===== config.mk =====
export PLATFORM = ihp-sg13g2
export DESIGN_NAME = pipe_stage_reg
export DESIGN_NICKNAME = d
export VERILOG_FILES = /design/src/rtl/pipe_pkg.sv /design/src/rtl/sat_counter.sv /design/src/rtl/pipe_stage_reg.sv
export SDC_FILE = /design/constraint.sdc
export NUM_CORES = 1
export LEC_CHECK = 0
export BUFFER_PORTS_ARGS = -buffer_cell sg13g2_buf_1
export CORE_MARGIN = 20
export CORE_UTILIZATION = 40
export DETAILED_ROUTE_END_ITERATION = 16
export SLEW_MARGIN = 20
export SYNTH_ARGS = -nofsm -noshare
export SYNTH_HDL_FRONTEND = slang
export SYNTH_SLANG_ARGS = --single-unit

===== constraint.sdc =====
create_clock -name clk_i -period 1.24 [get_ports clk_i]
set_clock_uncertainty 0.15 [all_clocks]
set_input_delay 0.248 -clock clk_i [delete_from_list [all_inputs] [get_ports clk_i]]
set_output_delay 0.248 -clock clk_i [all_outputs]
set_load 0.05 [all_outputs]

===== src/rtl/pipe_pkg.sv =====
`default_nettype none
// ============================================================================
// Module   : pipe_pkg
// Brief    : Shared types and constants for the inter-stage pipeline registers.
// Revision : 1.0 - initial release
// ============================================================================
package pipe_pkg;

    typedef enum logic [1:0] {
        EMPTY = 2'd0,
        ONE   = 2'd1,
        FULL  = 2'd2
    } stage_state_e;

    // Bundle widths for each stage boundary
    localparam int c_ifid_ctrl_w  = 1;
    localparam int c_ifid_data_w  = 64;
    localparam int c_idex_ctrl_w  = 8;
    localparam int c_idex_data_w  = 111;
    localparam int c_exmem_ctrl_w = 4;
    localparam int c_exmem_data_w = 69;
    localparam int c_memwb_ctrl_w = 2;
    localparam int c_memwb_data_w = 69;

    localparam int c_bit_reg_dst    = 0;
    localparam int c_bit_alu_op_lo  = 1;
    localparam int c_bit_alu_op_hi  = 2;
    localparam int c_bit_alu_src    = 3;
    localparam int c_bit_mem_read   = 4;
    localparam int c_bit_mem_write  = 5;
    localparam int c_bit_reg_write  = 6;
    localparam int c_bit_mem_to_reg = 7;

    function automatic logic is_bubble(input logic [7:0] ctrl);
        return (ctrl == 8'd0);
    endfunction

endpackage
`default_nettype wire


===== src/rtl/sat_counter.sv =====
`default_nettype none
// ============================================================================
// Module   : sat_counter
// Brief    : Up-counter that sticks at all-ones instead of wrapping.
// Revision : 1.0 - initial release
// ============================================================================
module sat_counter #(
    parameter int CNT_W = 16
) (
    input  logic             i_clk,
    input  logic             i_rst_n,
    input  logic             i_inc,
    output logic [CNT_W-1:0] o_count
);

    logic [CNT_W-1:0] r_count;

    always_ff @(posedge i_clk or negedge i_rst_n) begin
        if (!i_rst_n) begin
            r_count <= '0;
        end else if (i_inc && (r_count != '1)) begin
            r_count <= r_count + CNT_W'(1);
        end
    end

    assign o_count = r_count;

endmodule
`default_nettype wire


===== src/rtl/pipe_stage_reg.sv =====
`default_nettype none
// ============================================================================
// Module   : pipe_stage_reg
// Brief    : Valid/ready stage register with optional skid entry, flush and stall counter.
// Revision : 1.0 - initial release
// ============================================================================
module pipe_stage_reg
    import pipe_pkg::*;
#(
    parameter int CTRL_W = 8,
    parameter int DATA_W = 111,
    parameter int SKID   = 1,
    parameter int CNT_W  = 16
) (
    input  logic              clk_i,
    input  logic              rst_n_i,
    input  logic              valid_i,
    output logic              ready_o,
    input  logic [CTRL_W-1:0] ctrl_i,
    input  logic [DATA_W-1:0] data_i,
    input  logic              flush_i,
    output logic              valid_o,
    input  logic              ready_i,
    output logic [CTRL_W-1:0] ctrl_o,
    output logic [DATA_W-1:0] data_o,
    output logic [CNT_W-1:0]  stall_cnt_o
);

    logic              w_accept;
    logic              w_consume;
    logic              r_valid;
    logic [CTRL_W-1:0] r_ctrl;
    logic [DATA_W-1:0] r_data;

    assign w_accept  = valid_i & ready_o;
    assign w_consume = r_valid & ready_i;

    generate
        if (SKID != 0) begin : g_skid
            stage_state_e      r_state;
            logic              r_ready;
            logic [CTRL_W-1:0] r_skid_ctrl;
            logic [DATA_W-1:0] r_skid_data;

            // ready_o comes straight from a flop so ready_i never reaches it
            always_ff @(posedge clk_i or negedge rst_n_i) begin
                if (!rst_n_i) begin
                    r_state     <= EMPTY;
                    r_valid     <= 1'b0;
                    r_ready     <= 1'b1;
                    r_ctrl      <= '0;
                    r_data      <= '0;
                    r_skid_ctrl <= '0;
                    r_skid_data <= '0;
                end else if (flush_i) begin
                    r_state <= EMPTY;
                    r_valid <= 1'b0;
                    r_ready <= 1'b1;
                end else begin
                    case (r_state)
                        EMPTY: begin
                            if (w_accept) begin
                                r_ctrl  <= ctrl_i;
                                r_data  <= data_i;
                                r_valid <= 1'b1;
                                r_state <= ONE;
                            end
                        end
                        ONE: begin
                            if (w_accept && w_consume) begin
                                r_ctrl <= ctrl_i;
                                r_data <= data_i;
                            end else if (w_accept) begin
                                r_skid_ctrl <= ctrl_i;
                                r_skid_data <= data_i;
                                r_state     <= FULL;
                                r_ready     <= 1'b0;
                            end else if (w_consume) begin
                                r_valid <= 1'b0;
                                r_state <= EMPTY;
                            end
                        end
                        FULL: begin
                            if (w_consume) begin
                                r_ctrl  <= r_skid_ctrl;
                                r_data  <= r_skid_data;
                                r_state <= ONE;
                                r_ready <= 1'b1;
                            end
                        end
                        default: begin
                            r_state <= EMPTY;
                            r_valid <= 1'b0;
                            r_ready <= 1'b1;
                        end
                    endcase
                end
            end

            assign ready_o = r_ready;
        end else begin : g_single
            always_ff @(posedge clk_i or negedge rst_n_i) begin
                if (!rst_n_i) begin
                    r_valid <= 1'b0;
                    r_ctrl  <= '0;
                    r_data  <= '0;
                end else if (flush_i) begin
                    r_valid <= 1'b0;
                end else if (w_accept) begin
                    r_valid <= 1'b1;
                    r_ctrl  <= ctrl_i;
                    r_data  <= data_i;
                end else if (w_consume) begin
                    r_valid <= 1'b0;
                end
            end

            assign ready_o = ready_i | ~r_valid;
        end
    endgenerate

    // A stale control word must never look like a live instruction downstream
    assign valid_o = r_valid;
    assign ctrl_o  = r_valid ? r_ctrl : '0;
    assign data_o  = r_data;

    sat_counter #(
        .CNT_W(CNT_W)
    ) u_stall_cnt (
        .i_clk  (clk_i),
        .i_rst_n(rst_n_i),
        .i_inc  (r_valid & ~ready_i),
        .o_count(stall_cnt_o)
    );

endmodule
`default_nettype wire


==> results of run 1 <==
-- metrics by stage --
stage / power (µW) / hold WS (ps)
4_1_cts: 31380 / 1.181
3_3_place_gp: 22920 / 126.7
3_5_place_dp: 23030 / 130.8
6_report: 31390 / 37.57
5_1_grt: 32450 / 0.8994
2_1_floorplan: 21080 / 140.4
-- placed cells by master, fill, tap and decap left out, types with 4 or more instances in the layout --
cell | netlist | routed
sg13g2_xnor2_1 | 4 | 4
sg13g2_buf_1 | 16 | 317
sg13g2_nand4_1 | 6 | 6
sg13g2_a21oi_1 | 9 | 9
sg13g2_buf_16 | 10 | 91
sg13g2_dlygate4sd3_1 | 0 | 109
sg13g2_dfrbpq_2 | 0 | 16
sg13g2_o21ai_1 | 6 | 6
sg13g2_nor2_1 | 8 | 6
sg13g2_dfrbpq_1 | 258 | 242
sg13g2_inv_1 | 9 | 9
sg13g2_nand3_1 | 10 | 10
sg13g2_mux2_1 | 360 | 360
sg13g2_nand2_1 | 7 | 6
sg13g2_and2_2 | 0 | 8
sg13g2_buf_2 | 3 | 32
sg13g2_buf_4 | 1 | 14
sg13g2_buf_8 | 18 | 54
-- what timing repair did --
item	in CTS	in global routing
resized for setup	77	69
hold buffers	103	6
endpoints found under the hold margin	103	6
pin swaps	5	9
setup endpoints to repair	243	256
setup buffers	7	25
-- per-layer routing --
layer,share of wire [%],wire (µm),track usage [%],vias to the layer above
Metal2,57,24230,19.06,3545
Metal1,-,-,-,4072
Metal5,0,0,0,-
Metal3,42,17900,11.51,59
Metal4,0.64,273,0.03562,0
-- Yosys cell counts --
cell / n
sg13g2_mux2_1: 360
sg13g2_dfrbpq_1: 258
sg13g2_buf_8: 18
sg13g2_buf_1: 16
sg13g2_and2_1: 11
sg13g2_buf_16: 10
sg13g2_nand3_1: 10
sg13g2_a21oi_1: 9
sg13g2_inv_1: 9
sg13g2_nor2_1: 8
sg13g2_nand2_1: 7
sg13g2_nand4_1: 6
sg13g2_nor3_1: 6
sg13g2_o21ai_1: 6
sg13g2_nor2b_1: 4
sg13g2_xnor2_1: 4
sg13g2_buf_2: 3
sg13g2_nand2b_1: 3
sg13g2_xor2_1: 2
sg13g2_a21oi_2: 1
sg13g2_a22oi_1: 1
sg13g2_buf_4: 1
sg13g2_nand3b_1: 1
sg13g2_nor2_2: 1
sg13g2_nor2b_2: 1
sg13g2_nor4_1: 1
sg13g2_nor4_2: 1
sg13g2_or2_2: 1
-- cell type report --
class,instances,area (µm²)
Multi-Input combinational cell,444,7408
Sequential cell,258,12670
Inverter,9,48.99
Clock buffer,50,2072
Fill cell,2432,21830
Timing Repair Buffer,567,7904
-- cells by family (layout without fill, tap and decap cells) --
family	Yosys count	after routing	share of synthesized area [%]
XOR/XNOR	6	6	0.4134
flip-flops	258	258	59.99
multiplexers	360	360	31.01
AO/OA/AOI/OAI	17	17	0.7663
AND/OR/NAND/NOR	61	61	2.670
buffers and inverters	57	626	5.150
-- registers in the layout, summed over array words and instances (netlist names) --
name and count:
data_o 111, g_skid.r_skid_data 111, u_stall_cnt.o_count 16, g_skid.r_skid_ctrl 8, r_ctrl 8, g_skid.r_state 2
ready_o 1, valid_o 1
-- worst max-delay path by stage --
| stage | to | slack [ps] | cells after the start | startpoint |
|---|---|---|---|---|
| finish | data_o[55]$_DFFE_PN0P_ | -60 | 8 | g_skid.r_state[1]$_DFFE_PN0P_ |
| global route | ctrl_o[7] | -130 | 4 | valid_o$_DFFE_PN0P_ |
| CTS | ctrl_o[3] | -70 | 4 | valid_o$_DFFE_PN0P_ |
| floorplan | data_o[0]$_DFFE_PN0P_ | -180 | 8 | valid_o$_DFFE_PN0P_ |
| detailed placement | data_o[25]$_DFFE_PN0P_ | -310 | 7 | valid_i |
| global placement | data_o[22]$_DFFE_PN0P_ | -290 | 7 | valid_i |
-- power by group through the flow --
stage / Sequential (µW) / Combinational [µW] / Clock (µW)
after floorplan: 18500 / 2570 / 0
after global placement: 16600 / 6330 / 0
after detailed placement: 16600 / 6410 / 0
after CTS: 16600 / 6820 / 7980
after global routing: 16800 / 7380 / 8240
final: 16600 / 6990 / 7850
-- worst max-delay path: stages, from the launching register on --
cell and delay (ps):
sg13g2_dfrbpq_2 190, sg13g2_nor2b_2 120, sg13g2_buf_2 100, sg13g2_buf_8 90, sg13g2_buf_16 80, sg13g2_buf_16 70, sg13g2_buf_16 70, sg13g2_mux2_1 170
sg13g2_mux2_1 130
==> run summary, run 1 <==
Total wirelength of the detailed-routed design = 42410 µm
Number of iterations in the first detailed-routing pass = 6
Data required, critical path = 1270 ps
Sum of negative setup slack = -3625 ps
Power per Cell Area = 1043 nW/µm²
Portion of the post-synthesis area used by sequential elements = 59.99%
Core box area = 51930 µm²
Startpoint types = flop
Final core occ = 57.97%
Worst ir drop on vdd = 11330 µV
Clock sinks = 258
Remaining antenna violation count after routing = 0
Global-route wire length before repair = 63150 µm
End of the worst register-to-register path = data_o[55]$_DFFE_PN0P_
Portion of the clock cycle consumed by the worst path in the final layout = 105.2%
FMAX = 766.8 MHz
Class of the worst hold path = in -> reg
Pre-CTS setup slack = -313.7 ps
Number of global-route vias before repair = 8451
Number of antenna violations at the first check in global routing = 0
Worst hold stages = 2
Max Buffers Root-to-Sink = 3
Register-to-register setup slack = -60 ps
Placed Instance Area = 24430 µm²
Gate Count Post-Synth = 759
Worst min-delay path startpoint = ctrl_i[4]
Total count of max-transition violations in the final report = 0
Shortest clock period the worst path allows after layout = 1304 ps
Relative contribution of combinational cells to total power = 22.3%
Status = finished with violations
Share of cells above drive strength 1 = 17.24%
Maximum fanout count along the critical path = 8
Antenna cells = 0
Number of synthesis warnings = 1
Clk network pwr share = 25.0%
Routed length per instance = 31.93 µm
Cell leakage power = 1.709 µW
Post-synthesis average cell area = 27.76 µm²
Slew at the pin closest to its max-slew limit = 278.1 ps
Number of nets in the final layout = 1446
Initial cell density of the core = 40.57%
Setup repair after global routing missed its margin = true
CTS tree = done
Synth unique cells = 28
Switching Share = 23.51%
Final setup violating endpoints = 177
Reported net switching power = 7379 µW
Placer Congestion = 0.5415
I/O pin count = 261
Clock slew at the register clock pins of the worst setup and hold paths = 30 ps
Height of the die = 269.5 µm
CTS Buf Count = 42
Final WS setup = -64.09 ps
Failing checks = negative setup slack
Number of max-fanout violations in the final report = 0
Rows = 60
Mapped Nets = 883
Placed Cells = 1137
Length in cells of the worst reg-to-reg path = 8
Number of well-tap cells placed = 0
Detailed-route vias per instance = 5.780
RR Startpoint = g_skid.r_state[1]$_DFFE_PN0P_
Cell types occupying the most area after synthesis = sg13g2_dfrbpq_1 60%, sg13g2_mux2_1 31%, sg13g2_buf_16 2.2%
DRC Markers = 0
Combined area of all synthesized cells = 21070 µm²
Initial DRC count = 201
Arrival time at the worst endpoint = 1340 ps
Final hold vios = 0
Total die area = 72630 µm²
Layout overhead on the synthesized area = 42.88%
Insertion delay of the later-clocked pin in the worst-skew pair = 300 ps
Detailed Place HPWL = 31580 µm
Die boundary width = 269.5 µm
Number of cells in the finished layout apart from fillers = 1328
Post-route cell area = 30100 µm²
Flop pwr share = 52.7%
Category of the most critical setup path = reg -> reg
Count of input and output buffers = 260
Normalized max-slew margin = 88.91%
Crit. End Element = flop
Clock root buffer master = sg13g2_buf_8
Number of max-cap violations = 0
Largest net degree at the start of global routing = 9
Internal power component = 24010 µW
Number of levels the H-tree was split into = 3
Global route total overflow = 0
Post-synth top area cell = sg13g2_dfrbpq_1
Area share of the largest cell type after synthesis = 59.99%
Min-Delay Endpoint = g_skid.r_skid_ctrl[4]$_DFFE_PN0P_
Via Count = 7676
Register bit total from synthesis = 258
Overall routing resource usage = 7.451%
(Power assumes the default switching activity.)
==> run 2: changes to the inputs <==
--- a/config.mk
+++ b/config.mk
@@ -9,6 +9,7 @@
 export CORE_MARGIN = 20
 export CORE_UTILIZATION = 40
 export DETAILED_ROUTE_END_ITERATION = 16
+export PLACE_DENSITY_LB_ADDON = 0.12
 export SLEW_MARGIN = 20
 export SYNTH_ARGS = -nofsm -noshare
 export SYNTH_HDL_FRONTEND = slang
==> run 2 against run 1 <==
- the run still ends with negative setup slack unresolved
- cell count down 0.23%
- via count decreased by 2.7%
- die area is the same
- fmax fell by 1.2%
- global-route usage decreased by 0.071 points
- routed wire length is 2.0% lower
- clock power is essentially flat
- sequential cell count stayed put
- cell area down 0.60%
- register-to-register slack worse by 20 ps
- worst hold slack got worse by 16 ps
- combinational power decreased by 0.6%
- critical path type unchanged
- critical endpoint is now data_o[94]$_DFFE_PN0P_
- largest power group unchanged
==> run summary, run 2 (synthesis gave the netlist of run 1 again) <==
Slew at the pin closest to its max-slew limit = 266.9 ps (was 278.1 ps)
Max Buffers Root-to-Sink = 3 (unchanged)
Insertion delay of the later-clocked pin in the worst-skew pair = 300 ps (about the same)
Clk network pwr share = 25.0% (about the same)
Maximum fanout count along the critical path = 8 (unchanged)
Register-to-register setup slack = -80 ps (was -60 ps)
Count of input and output buffers = 260 (unchanged)
Layout overhead on the synthesized area = 42.02% (was 42.88%)
Highest layer used for signal routing = Metal5 (was Metal4)
Initial cell density of the core = 40.57% (unchanged)
Placed Cells = 1150 (was 1137)
Number of antenna violations at the first check in global routing = 0 (unchanged)
Detailed Place HPWL = 31890 µm (was 31580 µm)
Number of global-route vias before repair = 8484 (was 8451)
Power per Cell Area = 1046 nW/µm² (was 1043 nW/µm²)
Reported net switching power = 7300 µW (was 7379 µW)
Die boundary width = 269.5 µm (unchanged)
Setup repair after global routing missed its margin = true (unchanged)
Global route total overflow = 0 (unchanged)
Total count of max-transition violations in the final report = 0 (unchanged)
Relative contribution of combinational cells to total power = 22.2% (was 22.3%)
Length in cells of the worst reg-to-reg path = 7 (was 8)
Number of max-cap violations = 0 (unchanged)
Metal4 WL post-DR = 167 µm (was 273 µm)
RR Startpoint = valid_o$_DFFE_PN0P_ (was g_skid.r_state[1]$_DFFE_PN0P_)
Final setup violating endpoints = 146 (was 177)
Largest net degree at the start of global routing = 9 (unchanged)
Class of the worst hold path = in -> reg (unchanged)
Failing checks = negative setup slack (unchanged)
Data required, critical path = 1270 ps (about the same)
Flop pwr share = 52.8% (was 52.7%)
CTS Buf Count = 42 (unchanged)
Final hold vios = 0 (unchanged)
FMAX = 757.9 MHz (was 766.8 MHz)
Share of cells above drive strength 1 = 18.26% (was 17.24%)
Clock slew at the register clock pins of the worst setup and hold paths = 20 ps (was 30 ps)
End of the worst register-to-register path = data_o[94]$_DFFE_PN0P_ (was data_o[55]$_DFFE_PN0P_)
Number of levels the H-tree was split into = 3 (unchanged)
Initial DRC count = 230 (was 201)
Clock root buffer master = sg13g2_buf_8 (unchanged)
Total wirelength of the detailed-routed design = 41570 µm (was 42410 µm)
Final WS setup = -79.41 ps (was -64.09 ps)
Combined flip-flop and latch cell area = 12660 µm² (was 12670 µm²)
CTS tree = done (unchanged)
Status = finished with violations (unchanged)
Sum of negative setup slack = -6287 ps (was -3625 ps)
Leading cell types in the layout, fill and taps excluded = 360 x sg13g2_mux2_1, 311 x sg13g2_buf_1, 244 x sg13g2_dfrbpq_1 (was 360 x sg13g2_mux2_1, 317 x sg13g2_buf_1, 242 x sg13g2_dfrbpq_1)
Normalized max-slew margin = 89.35% (was 88.91%)
Clock sinks = 258 (unchanged)
Worst hold stages = 2 (unchanged)
Core box area = 51930 µm² (unchanged)
Fill cell count = 2489 (was 2432)
Arrival time at the worst endpoint = 1340 ps (about the same)
Category of the most critical setup path = reg -> reg (unchanged)
Worst ir drop on vdd = 9734 µV (was 11330 µV)
Startpoint types = flop (unchanged)
Most frequent standard cell in the layout excluding fill and tap cells = sg13g2_mux2_1 (unchanged)
DRC Markers = 0 (unchanged)
Routed wl Metal3 = 18660 µm (was 17900 µm)
Area taken by multi-input logic gates = 7412 µm² (was 7408 µm²)
Number of well-tap cells placed = 0 (unchanged)
Via Count = 7467 (was 7676)
Overall routing resource usage = 7.381% (was 7.451%)
Antenna cells = 0 (unchanged)
Worst min-delay path startpoint = data_i[56] (was ctrl_i[4])
Number of max-fanout violations in the final report = 0 (unchanged)
Tightest hold margin = 21.91 ps (was 37.57 ps)
Internal power component = 24000 µW (was 24010 µW)
Detailed-route vias per instance = 5.635 (was 5.780)
Height of the die = 269.5 µm (unchanged)
Post-route cell area = 29920 µm² (was 30100 µm²)
Placed Instance Area = 24700 µm² (was 24430 µm²)
Placer Congestion = 0.5565 (was 0.5415)
Remaining antenna violation count after routing = 0 (unchanged)
Number of cells in the finished layout apart from fillers = 1325 (was 1328)
Rows = 60 (unchanged)
Number of iterations in the first detailed-routing pass = 4 (was 6)
Shortest clock period the worst path allows after layout = 1319 ps (was 1304 ps)
Number of nets in the final layout = 1443 (was 1446)
Min-Delay Endpoint = g_skid.r_skid_data[56]$_DFFE_PN0P_ (was g_skid.r_skid_ctrl[4]$_DFFE_PN0P_)
Final core occ = 57.62% (was 57.97%)
Routed length per instance = 31.37 µm (was 31.93 µm)
Portion of the clock cycle consumed by the worst path in the final layout = 106.4% (was 105.2%)
I/O pin count = 261 (unchanged)
Global-route wire length before repair = 62160 µm (was 63150 µm)
Switching Share = 23.32% (was 23.51%)
Crit. End Element = flop (unchanged)
Cell leakage power = 1.703 µW (was 1.709 µW)
Metal2 wire length = 22730 µm (was 24230 µm)
Total die area = 72630 µm² (unchanged)
[run 2: cell types whose count changed in the layout (fill, tap and decap cells not counted), sizes merged]
| cell | previous run | this run |
|---|---|---|
| buf | 508 | 519 |
| dlygate4sd3 | 109 | 95 |
[run 2: final cells by class]
cell class / count / share of cell area (%)
timing repair buffer: 564 / 25.81
clock buffer: 50 / 6.925
inverter: 9 / 0.1637
sequential: 258 / 42.33
multi-input combinational: 444 / 24.77
[run 2: worst max-delay path, stage by stage, from the launching register on]
cell and delay [ps]:
sg13g2_dfrbpq_2 210, sg13g2_and2_2 130, sg13g2_nand3_1 120, sg13g2_a21oi_2 140
sg13g2_buf_8 120, sg13g2_buf_16 90, sg13g2_buf_1 70, sg13g2_mux2_1 170
[run 2: worst max path at each step]
stage / end / cells after the start / slack, ps / from
floorplan: data_o[0]$_DFFE_PN0P_ / 8 / -180 / valid_o$_DFFE_PN0P_
global placement: g_skid.r_skid_data[26]$_DFFE_PN0P_ / 8 / -300 / valid_i
detailed placement: g_skid.r_skid_data[28]$_DFFE_PN0P_ / 8 / -310 / valid_i
CTS: ctrl_o[3] / 4 / -80 / valid_o$_DFFE_PN0P_
global route: data_o[94]$_DFFE_PN0P_ / 7 / -130 / valid_o$_DFFE_PN0P_
finish: data_o[94]$_DFFE_PN0P_ / 7 / -80 / valid_o$_DFFE_PN0P_
[run 2: metal layers]
layer   up-vias  GRT usage (%)
Metal4        2              0
Metal1     4060              -
Metal5        -              0
Metal2     3377          17.92
Metal3       28          12.18
[run 2: power groups by stage]
stage	Clock, µW	Combinational (µW)	Sequential [µW]
floorplan	0	2570	18500
CTS	7930	6790	16600
finish	7820	6950	16500
detailed placement	0	6470	16600
global route	8250	7370	16800
global placement	0	6440	16600
[run 2: through the flow]
step                      setup slack (ps)  total power [µW]
after floorplan                     -175.4             21080
after global placement              -299.9             23050
after detailed placement            -310.3             23080
after CTS                           -75.32             31290
after global routing                -132.9             32430
final                               -79.41             31300
[run 2: what timing repair did]
item | 4_1_cts | 5_1_grt
endpoints found under the setup margin | 255 | 263
pin swaps | 7 | 6
setup buffers | 11 | 21
hold buffers | 89 | 6
hold endpoints to repair | 89 | 6
gates resized for setup | 60 | 82
cloned | 0 | 0
==> run 3: changes to the inputs <==
==> constraint.sdc (replaced) <==
create_clock -name clk_i -period 1.1 [get_ports clk_i]
set_clock_uncertainty 0.15 [all_clocks]
set_input_delay 0.22 -clock clk_i [delete_from_list [all_inputs] [get_ports clk_i]]
set_output_delay 0.22 -clock clk_i [all_outputs]
set_load 0.05 [all_outputs]
==> run 3 against run 2 <==
- the flow still finishes with violations (negative setup slack)
- total power up 15%
- setup slack lost 100 ps
- sequential power is 13% higher
- sequential cell count unchanged
- worst hold slack improved by 6.7 ps
- clock power up 13%
- utilization rose by 1.7 points
- via count grew 2.3%
- critical path depth is the same
- routed wire length up 1.7%
- combinational power rose by 24%
- critical endpoint is now data_o[102]$_DFFE_PN0P_
- highest routed layer is now Metal4
==> run summary, run 3 (synthesis gave the netlist of run 1 again) <==
Initial cell density of the core = 40.57% (unchanged)
Detailed-route vias per instance = 5.652 (was 5.635)
Slew at the pin closest to its max-slew limit = 223.3 ps (was 266.9 ps)
Crit. End Element = flop (unchanged)
Final hold vios = 0 (unchanged)
Final core occ = 59.36% (was 57.62%)
Overall routing resource usage = 7.407% (was 7.381%)
Number of max-cap violations = 0 (unchanged)
Portion of the clock cycle consumed by the worst path in the final layout = 116.7% (was 106.4%)
Final WS setup = -183.5 ps (was -79.41 ps)
Final setup violating endpoints = 262 (was 146)
Remaining antenna violation count after routing = 0 (unchanged)
Leading cell types in the layout, fill and taps excluded = 360 x sg13g2_mux2_1, 239 x sg13g2_dfrbpq_1, 190 x sg13g2_buf_1 (was 360 x sg13g2_mux2_1, 311 x sg13g2_buf_1, 244 x sg13g2_dfrbpq_1)
Total die area = 72630 µm² (unchanged)
Arrival time at the worst endpoint = 1310 ps (was 1340 ps)
DRC Markers = 0 (unchanged)
Die boundary width = 269.5 µm (unchanged)
Category of the most critical setup path = reg -> reg (unchanged)
Power per Cell Area = 1172 nW/µm² (was 1046 nW/µm²)
Routed length per instance = 31.29 µm (was 31.37 µm)
Max Buffers Root-to-Sink = 3 (unchanged)
Clock root buffer master = sg13g2_buf_8 (unchanged)
CTS tree = done (unchanged)
I/O pin count = 261 (unchanged)
Number of global-route vias before repair = 8688 (was 8484)
Total wirelength of the detailed-routed design = 42280 µm (was 41570 µm)
Number of well-tap cells placed = 0 (unchanged)
Via Count = 7636 (was 7467)
Cell leakage power = 1.683 µW (was 1.703 µW)
Layout overhead on the synthesized area = 46.32% (was 42.02%)
Core box area = 51930 µm² (unchanged)
Clock slew at the register clock pins of the worst setup and hold paths = 30 ps (was 20 ps)
Placer Congestion = 0.5542 (was 0.5565)
Count of input and output buffers = 260 (unchanged)
Maximum fanout count along the critical path = 8 (unchanged)
Detailed Place HPWL = 31450 µm (was 31890 µm)
Fill cell count = 2400 (was 2489)
Total count of max-transition violations in the final report = 0 (unchanged)
Initial DRC count = 230 (unchanged)
Normalized max-slew margin = 91.10% (was 89.35%)
Number of levels the H-tree was split into = 3 (unchanged)
Insertion delay of the later-clocked pin in the worst-skew pair = 300 ps (about the same)
Height of the die = 269.5 µm (unchanged)
Clock sinks = 258 (unchanged)
CTS Buf Count = 42 (unchanged)
Global-route wire length before repair = 62860 µm (was 62160 µm)
Worst ir drop on vdd = 18400 µV (was 9734 µV)
FMAX = 779.1 MHz (was 757.9 MHz)
Number of max-fanout violations in the final report = 0 (unchanged)
Largest net degree at the start of global routing = 9 (unchanged)
Global route total overflow = 0 (unchanged)
Number of antenna violations at the first check in global routing = 0 (unchanged)
Startpoint types = flop (unchanged)
Rows = 60 (unchanged)
Class of the worst hold path = in -> reg (unchanged)
Data required, critical path = 1130 ps (was 1270 ps)
Number of nets in the final layout = 1469 (was 1443)
Most frequent standard cell in the layout excluding fill and tap cells = sg13g2_mux2_1 (unchanged)
Length in cells of the worst reg-to-reg path = 7 (unchanged)
Antenna cells = 0 (unchanged)
Shortest clock period the worst path allows after layout = 1283 ps (was 1319 ps)
Failing checks = negative setup slack (unchanged)
Tightest hold margin = 28.65 ps (was 21.91 ps)
Share of cells above drive strength 1 = 28.13% (was 18.26%)
Status = finished with violations (unchanged)
Worst hold stages = 3 (was 2)
Number of iterations in the first detailed-routing pass = 4 (unchanged)
Setup repair after global routing missed its margin = true (unchanged)
run 3: cell count changes in the layout (fill, tap and decap cells not counted), moves of 4 or more:
cell | before | now
sg13g2_buf_2 | 41 | 138
sg13g2_buf_8 | 66 | 93
sg13g2_and2_2 | 5 | 9
sg13g2_buf_4 | 17 | 21
sg13g2_dfrbpq_1 | 244 | 239
sg13g2_buf_16 | 84 | 79
sg13g2_dfrbpq_2 | 14 | 19
sg13g2_buf_1 | 311 | 190
sg13g2_and2_1 | 6 | 2
sg13g2_dlygate4sd3_1 | 95 | 119
run 3: layout make-up:
type                            count  area [µm²]  area share [%]
Inverter                            9       54.43          0.1766
Sequential cell                   258       12670           41.11
Multi-Input combinational cell    444        7441           24.14
Clock buffer                       50        2072           6.722
Timing Repair Buffer              590        8584           27.85
run 3: routing by layer:
| metal | wire length (µm) | share of wire (%) | GRT usage, % | up-vias |
|---|---|---|---|---|
| Metal2 | 22220 | 53 | 17.42 | 3480 |
| Metal4 | 433 | 1.0 | 0.05343 | 0 |
| Metal3 | 19620 | 46 | 12.63 | 45 |
| Metal5 | 0 | 0 | 0 | - |
| Metal1 | - | - | - | 4111 |
run 3: path summary, 6_finish.rpt:
kind / from / end / slack, ps
setup / recovery: valid_o$_DFFE_PN0P_ / data_o[102]$_DFFE_PN0P_ / -180
hold / removal: flush_i / ready_o$_DFFE_PN1P_ / 30
setup reg to reg: valid_o$_DFFE_PN0P_ / data_o[102]$_DFFE_PN0P_ / -180
hold reg to reg: data_o[28]$_DFFE_PN0P_ / data_o[28]$_DFFE_PN0P_ / 160
max in group asynchronous: rst_n_i / g_skid.r_skid_ctrl[3]$_DFFE_PN0P_ / 400
min in group asynchronous: rst_n_i / data_o[42]$_DFFE_PN0P_ / 100
run 3: repair_timing:
| action | in CTS | in global routing |
|---|---|---|
| setup buffers | 20 | 14 |
| hold buffers | 119 | 0 |
| pin swaps | 8 | 11 |
| gates resized for setup | 212 | 85 |
| endpoints found under the hold margin | 119 | 0 |
| setup endpoints to repair | 368 | 313 |
run 3: metrics by stage:
step | setup TNS (ps) | cells | area, µm² | power, µW | setup WS [ps]
6_report | -34220 | 1351 | 30820 | 36130 | -183.5
5_1_grt | -52280 | 1351 | 30820 | 37350 | -245.4
4_1_cts | -41290 | 1339 | 30190 | 35920 | -195.9
3_5_place_dp | -80740 | 1150 | 24850 | 26060 | -382.1
3_3_place_gp | -83840 | 1150 | 24850 | 26020 | -394.5
2_1_floorplan | -57880 | 759 | 21440 | 23780 | -315.4
run 3: where the power goes:
part / internal [µW] / total [µW] / switching [µW]
registers: 17500 / 18700 / 1240
clock network: 5990 / 8830 / 2840
logic: 4320 / 8590 / 4280
total: 27800 / 36100 / 8360
run 3: critical path, stage by stage, from the launching register on:
cell and delay (ps):
sg13g2_dfrbpq_2 220, sg13g2_and2_2 130, sg13g2_a22oi_1 100, sg13g2_a21oi_2 100
sg13g2_buf_8 130, sg13g2_buf_8 100, sg13g2_buf_16 80, sg13g2_mux2_1 160
